==> src/rtl/mem_pkg.sv <==
// Shared definitions for the data-cache QSPI memory controller: FSM states,
// transfer lengths and default PSRAM opcodes.
package mem_pkg;

    typedef enum logic [2:0] {
        IDLE,
        CMD,
        ADDR,
        DUMMY,
        DATA,
        DONE
    } state_t;

    localparam int NIBBLES_CMD  = 2;
    localparam int NIBBLES_ADDR = 6;
    localparam int NIBBLES_LINE = 8;

    localparam logic [7:0] DEF_READ_CMD  = 8'hEB;
    localparam logic [7:0] DEF_WRITE_CMD = 8'h38;

    // Nibble idx of the 24-bit address, idx 0 being the most significant.
    function automatic logic [3:0] addr_nibble(input logic [23:0] addr, input logic [2:0] idx);
        logic [3:0] nib;
        case (idx)
            3'd0:    nib = addr[23:20];
            3'd1:    nib = addr[19:16];
            3'd2:    nib = addr[15:12];
            3'd3:    nib = addr[11:8];
            3'd4:    nib = addr[7:4];
            default: nib = addr[3:0];
        endcase
        return nib;
    endfunction

endpackage

==> src/rtl/dcache_qspi_if.sv <==
// Bundle of cache-side miss/strobe signals and the quad-SPI pins of dcache_qspi.
interface dcache_qspi_if #(
    parameter int PA = 22
);
    logic          active;
    logic          pull;
    logic          push;
    logic [PA-3:0] tag;
    logic [3:0]    dwrite;
    logic [3:0]    dread;
    logic          wstrobe_d;
    logic          rstrobe_d;
    logic          busy;
    logic          spi_cs_n;
    logic          spi_sck;
    logic          spi_oe;
    logic [3:0]    spi_dout;
    logic [3:0]    spi_din;

    // master: cache plus memory device; slave: the controller itself
    modport master (
        output active, pull, push, tag, dwrite, spi_din,
        input  dread, wstrobe_d, rstrobe_d, busy, spi_cs_n, spi_sck, spi_oe, spi_dout
    );

    modport slave (
        input  active, pull, push, tag, dwrite, spi_din,
        output dread, wstrobe_d, rstrobe_d, busy, spi_cs_n, spi_sck, spi_oe, spi_dout
    );
endinterface

==> src/rtl/dcache_qspi.sv <==
// Data-cache line fill/writeback engine: moves one 4-byte line as 8 nibbles
// over a QPI-mode PSRAM bus with SCK = clk/2.
module dcache_qspi
    import mem_pkg::*;
#(
    parameter int         PA         = 22,
    parameter logic [7:0] READ_CMD   = DEF_READ_CMD,
    parameter logic [7:0] WRITE_CMD  = DEF_WRITE_CMD,
    parameter int         READ_DUMMY = 6,
    parameter int         CS_HIGH    = 2
) (
    input  logic         clk,
    input  logic         reset,
    dcache_qspi_if.slave bus
);

    state_t        r_state, w_state_nx;
    logic [3:0]    r_cnt, w_cnt_nx;
    logic          r_phase, w_phase_nx;
    logic          r_op_wr, w_op_wr_nx;
    logic [PA-3:0] r_tag, w_tag_nx;
    logic [3:0]    r_dread, w_dread_nx;
    logic          r_wstrobe, w_wstrobe_nx;
    logic [3:0]    r_wdata, w_wdata_nx;

    logic [23:0]   w_addr;
    logic [7:0]    w_cmd;
    logic [3:0]    w_limit;
    logic          w_last;
    logic          w_xfer;

    assign w_addr = 24'({r_tag, 2'b00});
    assign w_cmd  = r_op_wr ? WRITE_CMD : READ_CMD;

    always_comb begin
        w_limit = 4'd1;
        case (r_state)
            CMD:     w_limit = 4'(NIBBLES_CMD);
            ADDR:    w_limit = 4'(NIBBLES_ADDR);
            DUMMY:   w_limit = 4'(READ_DUMMY);
            DATA:    w_limit = 4'(NIBBLES_LINE);
            DONE:    w_limit = 4'(CS_HIGH);
            default: w_limit = 4'd1;
        endcase
    end

    assign w_last = (r_cnt == w_limit - 4'd1);

    always_comb begin
        w_state_nx   = r_state;
        w_cnt_nx     = r_cnt;
        w_phase_nx   = r_phase;
        w_op_wr_nx   = r_op_wr;
        w_tag_nx     = r_tag;
        w_dread_nx   = r_dread;
        w_wstrobe_nx = 1'b0;
        w_wdata_nx   = r_wdata;
        case (r_state)
            IDLE: begin
                if (bus.active && (bus.push || bus.pull)) begin
                    w_state_nx = CMD;
                    w_cnt_nx   = 4'd0;
                    w_phase_nx = 1'b0;
                    w_op_wr_nx = bus.push;
                    w_tag_nx   = bus.tag;
                end
            end
            CMD, ADDR, DUMMY, DATA: begin
                w_phase_nx = ~r_phase;
                // Write data is taken at the end of phase 0, read data at the end of phase 1
                if (r_state == DATA && r_op_wr && !r_phase)
                    w_wdata_nx = bus.dwrite;
                if (r_state == DATA && !r_op_wr && r_phase) begin
                    w_dread_nx   = bus.spi_din;
                    w_wstrobe_nx = 1'b1;
                end
                if (r_phase) begin
                    if (w_last) begin
                        w_cnt_nx = 4'd0;
                        case (r_state)
                            CMD:     w_state_nx = ADDR;
                            ADDR:    w_state_nx = r_op_wr ? DATA : DUMMY;
                            DUMMY:   w_state_nx = DATA;
                            default: w_state_nx = DONE;
                        endcase
                    end else begin
                        w_cnt_nx = r_cnt + 4'd1;
                    end
                end
            end
            DONE: begin
                // CS-high recovery; requests are deliberately ignored here
                if (w_last) begin
                    w_state_nx = IDLE;
                    w_cnt_nx   = 4'd0;
                end else begin
                    w_cnt_nx = r_cnt + 4'd1;
                end
            end
            default: w_state_nx = IDLE;
        endcase
    end

    always_ff @(posedge clk) begin
        if (reset) begin
            r_state   <= IDLE;
            r_cnt     <= 4'd0;
            r_phase   <= 1'b0;
            r_op_wr   <= 1'b0;
            r_dread   <= 4'd0;
            r_wstrobe <= 1'b0;
        end else begin
            r_state   <= w_state_nx;
            r_cnt     <= w_cnt_nx;
            r_phase   <= w_phase_nx;
            r_op_wr   <= w_op_wr_nx;
            r_dread   <= w_dread_nx;
            r_wstrobe <= w_wstrobe_nx;
        end
    end

    always_ff @(posedge clk) begin
        r_tag   <= w_tag_nx;
        r_wdata <= w_wdata_nx;
    end

    assign w_xfer = (r_state == CMD) || (r_state == ADDR) || (r_state == DUMMY) || (r_state == DATA);

    assign bus.spi_cs_n  = ~w_xfer;
    assign bus.spi_sck   = w_xfer & r_phase;
    assign bus.spi_oe    = (r_state == CMD) || (r_state == ADDR) || (r_state == DATA && r_op_wr);
    assign bus.rstrobe_d = (r_state == DATA) && r_op_wr && !r_phase;
    assign bus.wstrobe_d = r_wstrobe;
    assign bus.dread     = r_dread;
    assign bus.busy      = (r_state != IDLE);

    // dwrite goes straight to the pins in phase 0 and is held from r_wdata across the SCK high phase
    always_comb begin
        bus.spi_dout = 4'd0;
        case (r_state)
            CMD:     bus.spi_dout = (r_cnt == 4'd0) ? w_cmd[7:4] : w_cmd[3:0];
            ADDR:    bus.spi_dout = addr_nibble(w_addr, r_cnt[2:0]);
            DATA:    if (r_op_wr) bus.spi_dout = r_phase ? r_wdata : bus.dwrite;
            default: bus.spi_dout = 4'd0;
        endcase
    end

endmodule

==> src/flat_wrapper.sv <==
// flat-port wrapper written by rule: the top's interface ports become plain ports
module dcache_qspi_flat import mem_pkg::*;
#(
    parameter int         PA         = 22,
    parameter logic [7:0] READ_CMD   = DEF_READ_CMD,
    parameter logic [7:0] WRITE_CMD  = DEF_WRITE_CMD,
    parameter int         READ_DUMMY = 6,
    parameter int         CS_HIGH    = 2
)
  (clk, reset, bus_active, bus_pull, bus_push, bus_tag, bus_dwrite, bus_spi_din, bus_dread, bus_wstrobe_d, bus_rstrobe_d, bus_busy, bus_spi_cs_n, bus_spi_sck, bus_spi_oe, bus_spi_dout);
  dcache_qspi_if #(.PA(PA)) bus_i ();
  input  logic clk;
  input  logic reset;
  input wire logic [$bits(bus_i.active)-1:0] bus_active;
  input wire logic [$bits(bus_i.pull)-1:0] bus_pull;
  input wire logic [$bits(bus_i.push)-1:0] bus_push;
  input wire logic [$bits(bus_i.tag)-1:0] bus_tag;
  input wire logic [$bits(bus_i.dwrite)-1:0] bus_dwrite;
  input wire logic [$bits(bus_i.spi_din)-1:0] bus_spi_din;
  output wire logic [$bits(bus_i.dread)-1:0] bus_dread;
  output wire logic [$bits(bus_i.wstrobe_d)-1:0] bus_wstrobe_d;
  output wire logic [$bits(bus_i.rstrobe_d)-1:0] bus_rstrobe_d;
  output wire logic [$bits(bus_i.busy)-1:0] bus_busy;
  output wire logic [$bits(bus_i.spi_cs_n)-1:0] bus_spi_cs_n;
  output wire logic [$bits(bus_i.spi_sck)-1:0] bus_spi_sck;
  output wire logic [$bits(bus_i.spi_oe)-1:0] bus_spi_oe;
  output wire logic [$bits(bus_i.spi_dout)-1:0] bus_spi_dout;
  assign bus_i.active = bus_active;
  assign bus_i.pull = bus_pull;
  assign bus_i.push = bus_push;
  assign bus_i.tag = bus_tag;
  assign bus_i.dwrite = bus_dwrite;
  assign bus_i.spi_din = bus_spi_din;
  assign bus_dread = bus_i.dread;
  assign bus_wstrobe_d = bus_i.wstrobe_d;
  assign bus_rstrobe_d = bus_i.rstrobe_d;
  assign bus_busy = bus_i.busy;
  assign bus_spi_cs_n = bus_i.spi_cs_n;
  assign bus_spi_sck = bus_i.spi_sck;
  assign bus_spi_oe = bus_i.spi_oe;
  assign bus_spi_dout = bus_i.spi_dout;
  dcache_qspi #(.PA(PA), .READ_CMD(READ_CMD), .WRITE_CMD(WRITE_CMD), .READ_DUMMY(READ_DUMMY), .CS_HIGH(CS_HIGH)) u_core (.clk(clk), .reset(reset), .bus(bus_i));
endmodule
==> config.mk <==
export PLATFORM = ihp-sg13g2
export DESIGN_NAME = dcache_qspi_flat
export DESIGN_NICKNAME = d
export VERILOG_FILES = /design/src/rtl/mem_pkg.sv /design/src/rtl/dcache_qspi_if.sv /design/src/rtl/dcache_qspi.sv /design/src/flat_wrapper.sv
export SDC_FILE = /design/constraint.sdc
export NUM_CORES = 1
export LEC_CHECK = 0
export BUFFER_PORTS_ARGS = -buffer_cell sg13g2_buf_1
export CAP_MARGIN = 0
export CORE_ASPECT_RATIO = 0.9
export CORE_MARGIN = 20
export CORE_UTILIZATION = 60
export DETAILED_ROUTE_END_ITERATION = 16
export HOLD_SLACK_MARGIN = 0.1
export PLACE_DENSITY = 0.91
export SYNTH_ARGS = -nofsm -noshare
export SYNTH_HDL_FRONTEND = slang
export SYNTH_SLANG_ARGS = --single-unit
==> constraint.sdc <==
create_clock -name clk -period 1.6 [get_ports clk]
set_input_delay 0.16 -clock clk [delete_from_list [all_inputs] [get_ports clk]]
set_output_delay 0.16 -clock clk [all_outputs]
set_load 0.02 [all_outputs]
### Word-level counts from Yosys, hierarchy flattened

Index checks and enable logic that the tools add are counted.

| storage, ports and cells | value |
|---|---|
| flip-flop bits (word level) | 38 |
| logic and storage cells | 77 |

| cells by class | value |
|---|---|
| add/subtract/negate cells | 2 |
| equal/unequal tests | 14 |
| multiplexer cells | 21 |
| bitwise operators | 4 |
| reductions and logical operators | 28 |

Operators by type and width:

| cell | number |
|---|---|
| case mux 4 bit (3 select lines) | 3 |
| two-way mux 4 bit | 6 |
| case mux 4 bit (5 select lines) | 1 |
| case mux 3 bit (3 select lines) | 2 |
| two-way mux 3 bit | 5 |
| == test 3 x 2 -> 1 bit (second input constant) | 4 |
| == test 3 bit (second input constant) | 3 |
| two-way mux 8 bit | 1 |
| != test 2 x 1 -> 1 bit (second input constant) | 4 |
| AND reduction 2 bit | 4 |
| == test 3 x 1 -> 1 bit (second input constant) | 2 |
| logical NOT 3 bit | 2 |
| nonzero test 3 bit | 2 |
| OR reduction 2 bit | 3 |
| logical AND 1 bit | 5 |
| logical OR 1 bit | 5 |
| adder 4 x 1 -> 4 bit (second input constant) | 1 |
| == test 4 bit | 1 |
| logical NOT 4 bit | 1 |
| AND reduction 4 bit | 1 |
| OR reduction 4 bit | 1 |
| subtractor 4 x 1 -> 4 bit (second input constant) | 1 |
| inverter 1 bit | 3 |
| AND reduction 3 bit | 1 |
| 5 further kinds | 7 |

### Depth between registers and ports, before layout

| depth | value |
|---|---|
| word-level depth | 8 |
| depth in mapped cells | 7 |

### Least setup slack after synthesis

OpenSTA, ideal clock, no wires.

| path | value |
|---|---|
| path type | flip-flop to flip-flop |
| start | register u_core.r_state[0] |
| end | register u_core.r_state[2] |
| data arrival time | 1.053 ns |
| data required time | 1.479 ns |
| slack | 0.426 ns |
| stages on the path, launching flop included | 7 |
| path buffers | 1 |
| cell sequence | dfrbpq_1 -> buf_16 -> nor2_2 -> xnor2_1 -> o21ai_1 -> or4_1 -> a21oi_2 |

| on the way | value |
|---|---|
| longest elaborated chain between the ends | 7 |

Ends and longest elaborated chain:

| what | line | source |
|---|---|---|
| from (decl) | dcache_qspi.sv:17 | `state_t r_state, w_state_nx;` |
| from (signal assigned) | dcache_qspi.sv:113 | `r_state <= w_state_nx;` |
| == test 3 x 2 -> 1 bit (tied with other cells) | dcache_qspi.sv:37, dcache_qspi.sv:58, dcache_qspi.sv:80 |  |
| OR reduction 2 bit (no source line) | -- |  |
| case mux 4 bit (3 select lines) | dcache_qspi.sv:37 | `case (r_state)` |
| subtractor 4 x 1 -> 4 bit | dcache_qspi.sv:47 | `assign w_last = (r_cnt == w_limit - 4'd1);` |
| == test 4 bit | dcache_qspi.sv:47 |  |
| != test 2 x 1 -> 1 bit (no source line) | -- |  |
| AND reduction 4 bit (no source line) | -- |  |

Parallel ways exist; a longest one is shown, timed or not. The select of a mux whose other input is x is not followed.
A chain may end at the register's enable or synchronous reset.

### Final worst setup path

| path | value |
|---|---|
| start | register u_core.r_state[0] |
| end | output bus_spi_dout[2] |

| on the way | value |
|---|---|
| longest elaborated chain between the ends | 2 |

Ends and longest elaborated chain:

| what | line | source |
|---|---|---|
| == test 3 bit (tied with other cells) | dcache_qspi.sv:140 | `case (r_state)` |
| case mux 4 bit (3 select lines) * | dcache_qspi.sv:140 |  |
| to (decl) | flat_wrapper.sv:27 | `output wire logic [$bits(bus_i.spi_dout)-1:0] bus_spi_dout;` |

Every way passes the cells marked *; elsewhere a longest branch is shown, timed or not.

==> qor.csv <==
metric,value,unit
fin_crit,1.465,ns
postSynthCellCount,205,
r2r_start,u_core.r_state[0]$_SDFFE_PP0P_,
cts_hold_buffers,0,
gp_congestion,0.5056,
place_ws,0.3072,ns
cts_tree,done,
hold_path_class,input port to flop,
yosysWarningCount,1,
tns,0,ns
clock_latency,0.22,ns
ant_nets,0,
viasPerCell,5.409,
cpMaxStageDelayCell,dfrbpq_1,
post-dp-hpwl,5.566,mm
clock_skew,0.004682,ns
track_usage,6.575,%
final_area,4545,sq um
design.die.area,14670,sq um
io_pins,47,
dpl-instance-area,4394,sq um
drv_fanout,0,
status,"complete, no violations",
min_delay_worst_endpoint,u_core.r_tag[2]$_DFFE_PP_,
wl_per_cell,22.73,microns
grt_pass1_wl,10.71,mm
die_w,125.5,microns
nNetsFinal,331,
fin_crit_sh,91.54,%
cts_buffers,9,
path_max_fanout,7,
cts.reportedPaths.clkPinSlew,0.04,ns
clockRootBuffer,buf_4,
num-fill-cells,275,
syn-mean-instance-area,19.24,sq um
cts_sinks,38,
clock_path_buffers,2,
hold_depth,2,
synthDistinctLibCells,35,
max_stage_delay,0.24,ns
grt_pass1_vias,1770,
drv_cap,0,
synth_area_leaders,"dfrbpq_1 (47%), mux2_1 (17%), a22oi_1 (3.0%), a21oi_1 (3.0%), o21ai_1 (2.8%)",
first_pass_iters,4,
ys_seq_area_share,47.20,%
start_util,64.64,%
fmax,682.8,MHz
startpoint_type,flop,
required,1.44,ns
hp-start,bus_tag[2],
whs,0.1177,ns
overflow,0,
row_count,19,
worst_pin_slew,0.3596,ns
power_density,599.7,nW/um^2
crit_type,flop to output pin,
cp.arrival,1.30,ns
setup_viol,0,
drt_iter0_markers,61,
h-tree-depth,3,
cp_common_cell,buf_1,
core,6102,sq um
cp_cell_sequence,buf_1 > nor2b_2 > and2_1 > a22oi_1 > or2_1 > o21ai_1 > buf_1,
synth_top_area_cell,dfrbpq_1,
vias,1612,
grt_max_degree,9,
slew_viol_final,0,
syn_area,3945,sq um
die_h,116.9,microns
postLayoutSetupSlackWorst,0.1354,ns
numPortBuffers,46,
tapcell.inserted,0,
cp-end-kind,output pin,
antenna_cells,0,
drive_gt1_share,8.054,%
rsz0062_at_grt,false,
relSlewSlack,85.66,%
p_leak,121.4,nW
r2r_end,u_core.r_state[2]$_SDFFE_PP0P_,
drc,0,
grt_antenna_before_repair,0,
postCtsSetupBuffers,0,
wl,6.775,mm
reg2reg_depth,6,
r2r_setup_slack,0.29,ns
hold_viol,0,
synth_top_area_share,47.20,%
area_delta_synth_final,15.23,%
vdd_drop_max,6.204,mV
ys_seq_elements,38,
routing by layer:
layer / track usage, % / vias up / routed length [microns]
Metal5: 0 / - / 0
Metal3: 10.74 / 20 / 3077
Metal2: 16.13 / 689 / 3576
Metal4: 0.06339 / 0 / 121
Metal1: - / 903 / -
cell usage after synthesis:
cell type	count
dfrbpq_1	38
mux2_1	36
a21oi_1	13
o21ai_1	12
a22oi_1	11
nor2_1	10
inv_1	9
nand2_1	9
nor2b_1	8
or2_1	5
and2_1	4
buf_1	4
buf_8	4
nand3_1	4
xnor2_1	4
buf_2	3
nand4_1	3
nor2_2	3
nor3_1	3
a21oi_2	2
a221oi_1	2
buf_16	2
mux4_1	2
nor3_2	2
or4_1	2
a21o_1	1
and3_1	1
inv_2	1
nand2_2	1
nand2b_1	1
nand3b_1	1
nor2b_2	1
nor4_1	1
nor4_2	1
tiehi	1
timing repair:
item,4_1_cts,5_1_grt
endpoints found under the setup margin,0,2
resized for setup,0,3
hold endpoints to repair,0,0
power breakdown:
| group | switching (mW) | total, mW | internal, mW |
|---|---|---|---|
| combinational | 0.338 | 0.663 | 0.326 |
| clock | 0.214 | 0.424 | 0.210 |
| sequential | 0.0880 | 1.64 | 1.55 |
placed cells by master, fill, tap and decap left out:
| master | netlist | routed |
|---|---|---|
| buf_1 | 4 | 56 |
| dfrbpq_1 | 38 | 38 |
| tiehi | 1 | 38 |
| mux2_1 | 36 | 36 |
| a21oi_1 | 13 | 13 |
| o21ai_1 | 12 | 12 |
| inv_1 | 9 | 11 |
| a22oi_1 | 11 | 11 |
| nor2_1 | 10 | 9 |
| nand2_1 | 9 | 9 |
| buf_4 | 0 | 9 |
| nor2b_1 | 8 | 7 |
| or2_1 | 5 | 5 |
| nand3_1 | 4 | 4 |
| nor2_2 | 3 | 4 |
| and2_1 | 4 | 4 |
| xnor2_1 | 4 | 4 |
| nand4_1 | 3 | 3 |
| nor3_1 | 3 | 3 |
| nor3_2 | 2 | 2 |
| nor2b_2 | 1 | 2 |
| mux4_1 | 2 | 2 |
| a221oi_1 | 2 | 2 |
| or4_1 | 2 | 2 |
| a21oi_2 | 2 | 2 |
| buf_2 | 3 | 2 |
| inv_2 | 1 | 1 |
| nor4_2 | 1 | 1 |
| nand2b_1 | 1 | 1 |
| nand2_2 | 1 | 1 |
| a21o_1 | 1 | 1 |
| and3_1 | 1 | 1 |
| nor4_1 | 1 | 1 |
| nand3b_1 | 1 | 1 |
layout make-up:
cell class / instances / area [sq um] / area share [%]
Clock buffer: 9 / 130.6 / 2.874
Sequential cell: 38 / 1862 / 40.96
Clock inverter: 2 / 10.89 / 0.2395
Multi-Input combinational cell: 143 / 1785 / 39.28
Timing Repair Buffer: 58 / 424.6 / 9.341
Tie cell: 38 / 275.8 / 6.068
Inverter: 10 / 56.25 / 1.238
flip-flops by register name (all words and copies together), names as in the netlist:
name                  count
u_core.r_tag             20
u_core.r_op_wr            1
u_core.bus.wstrobe_d      1
u_core.r_phase            1
u_core.r_wdata            4
u_core.r_state            3
u_core.bus.dread          4
u_core.r_cnt              4
per-stage QoR:
| stage | std cells | util, % | power [mW] |
|---|---|---|---|
| after floorplan | 242 | - | 2.202 |
| after global placement | 287 | 72.02 | 2.280 |
| after detailed placement | 287 | 72.02 | 2.309 |
| after CTS | 298 | 74.34 | 2.731 |
| after global routing | 298 | 74.49 | 2.847 |
| final | 298 | 74.49 | 2.726 |
worst max-delay path: cells and delay by family, from the launching register on:
family / cells / cell delay, ns
flip-flops: 1 / 0.24
AND/OR/NAND/NOR: 3 / 0.41
AO/OA/AOI/OAI: 2 / 0.09
buffers and inverters: 2 / 0.33
worst max-delay path by stage:
stage / startpoint / end / slack (ns) / depth (start not counted)
after floorplan: u_core.r_state[0]$_SDFFE_PP0P_ / u_core.r_state[2]$_SDFFE_PP0P_ / 0.43 / 6
after global placement: u_core.r_state[0]$_SDFFE_PP0P_ / u_core.r_state[2]$_SDFFE_PP0P_ / 0.34 / 6
after detailed placement: u_core.r_state[1]$_SDFFE_PP0P_ / u_core.bus.dread[2]$_SDFFE_PP0P_ / 0.31 / 5
after CTS: u_core.r_cnt[0]$_SDFFE_PP0P_ / bus_spi_dout[2] / 0.08 / 7
after global routing: u_core.r_state[0]$_SDFFE_PP0P_ / bus_spi_dout[2] / 0.04 / 7
final: u_core.r_state[0]$_SDFFE_PP0P_ / bus_spi_dout[2] / 0.14 / 7
logic make-up after synthesis:
family | Yosys count | synth area share, %
and+or+nand+nor | 60 | 14.54
AOI/OAI and AO/OA | 41 | 10.57
muxes | 38 | 18.49
buffers and inverters | 23 | 7.544
DFF | 38 | 47.20
other | 1 | 0.1840
xor gates and xnor gates | 4 | 1.472
Power figures use the tool's default switching activity.
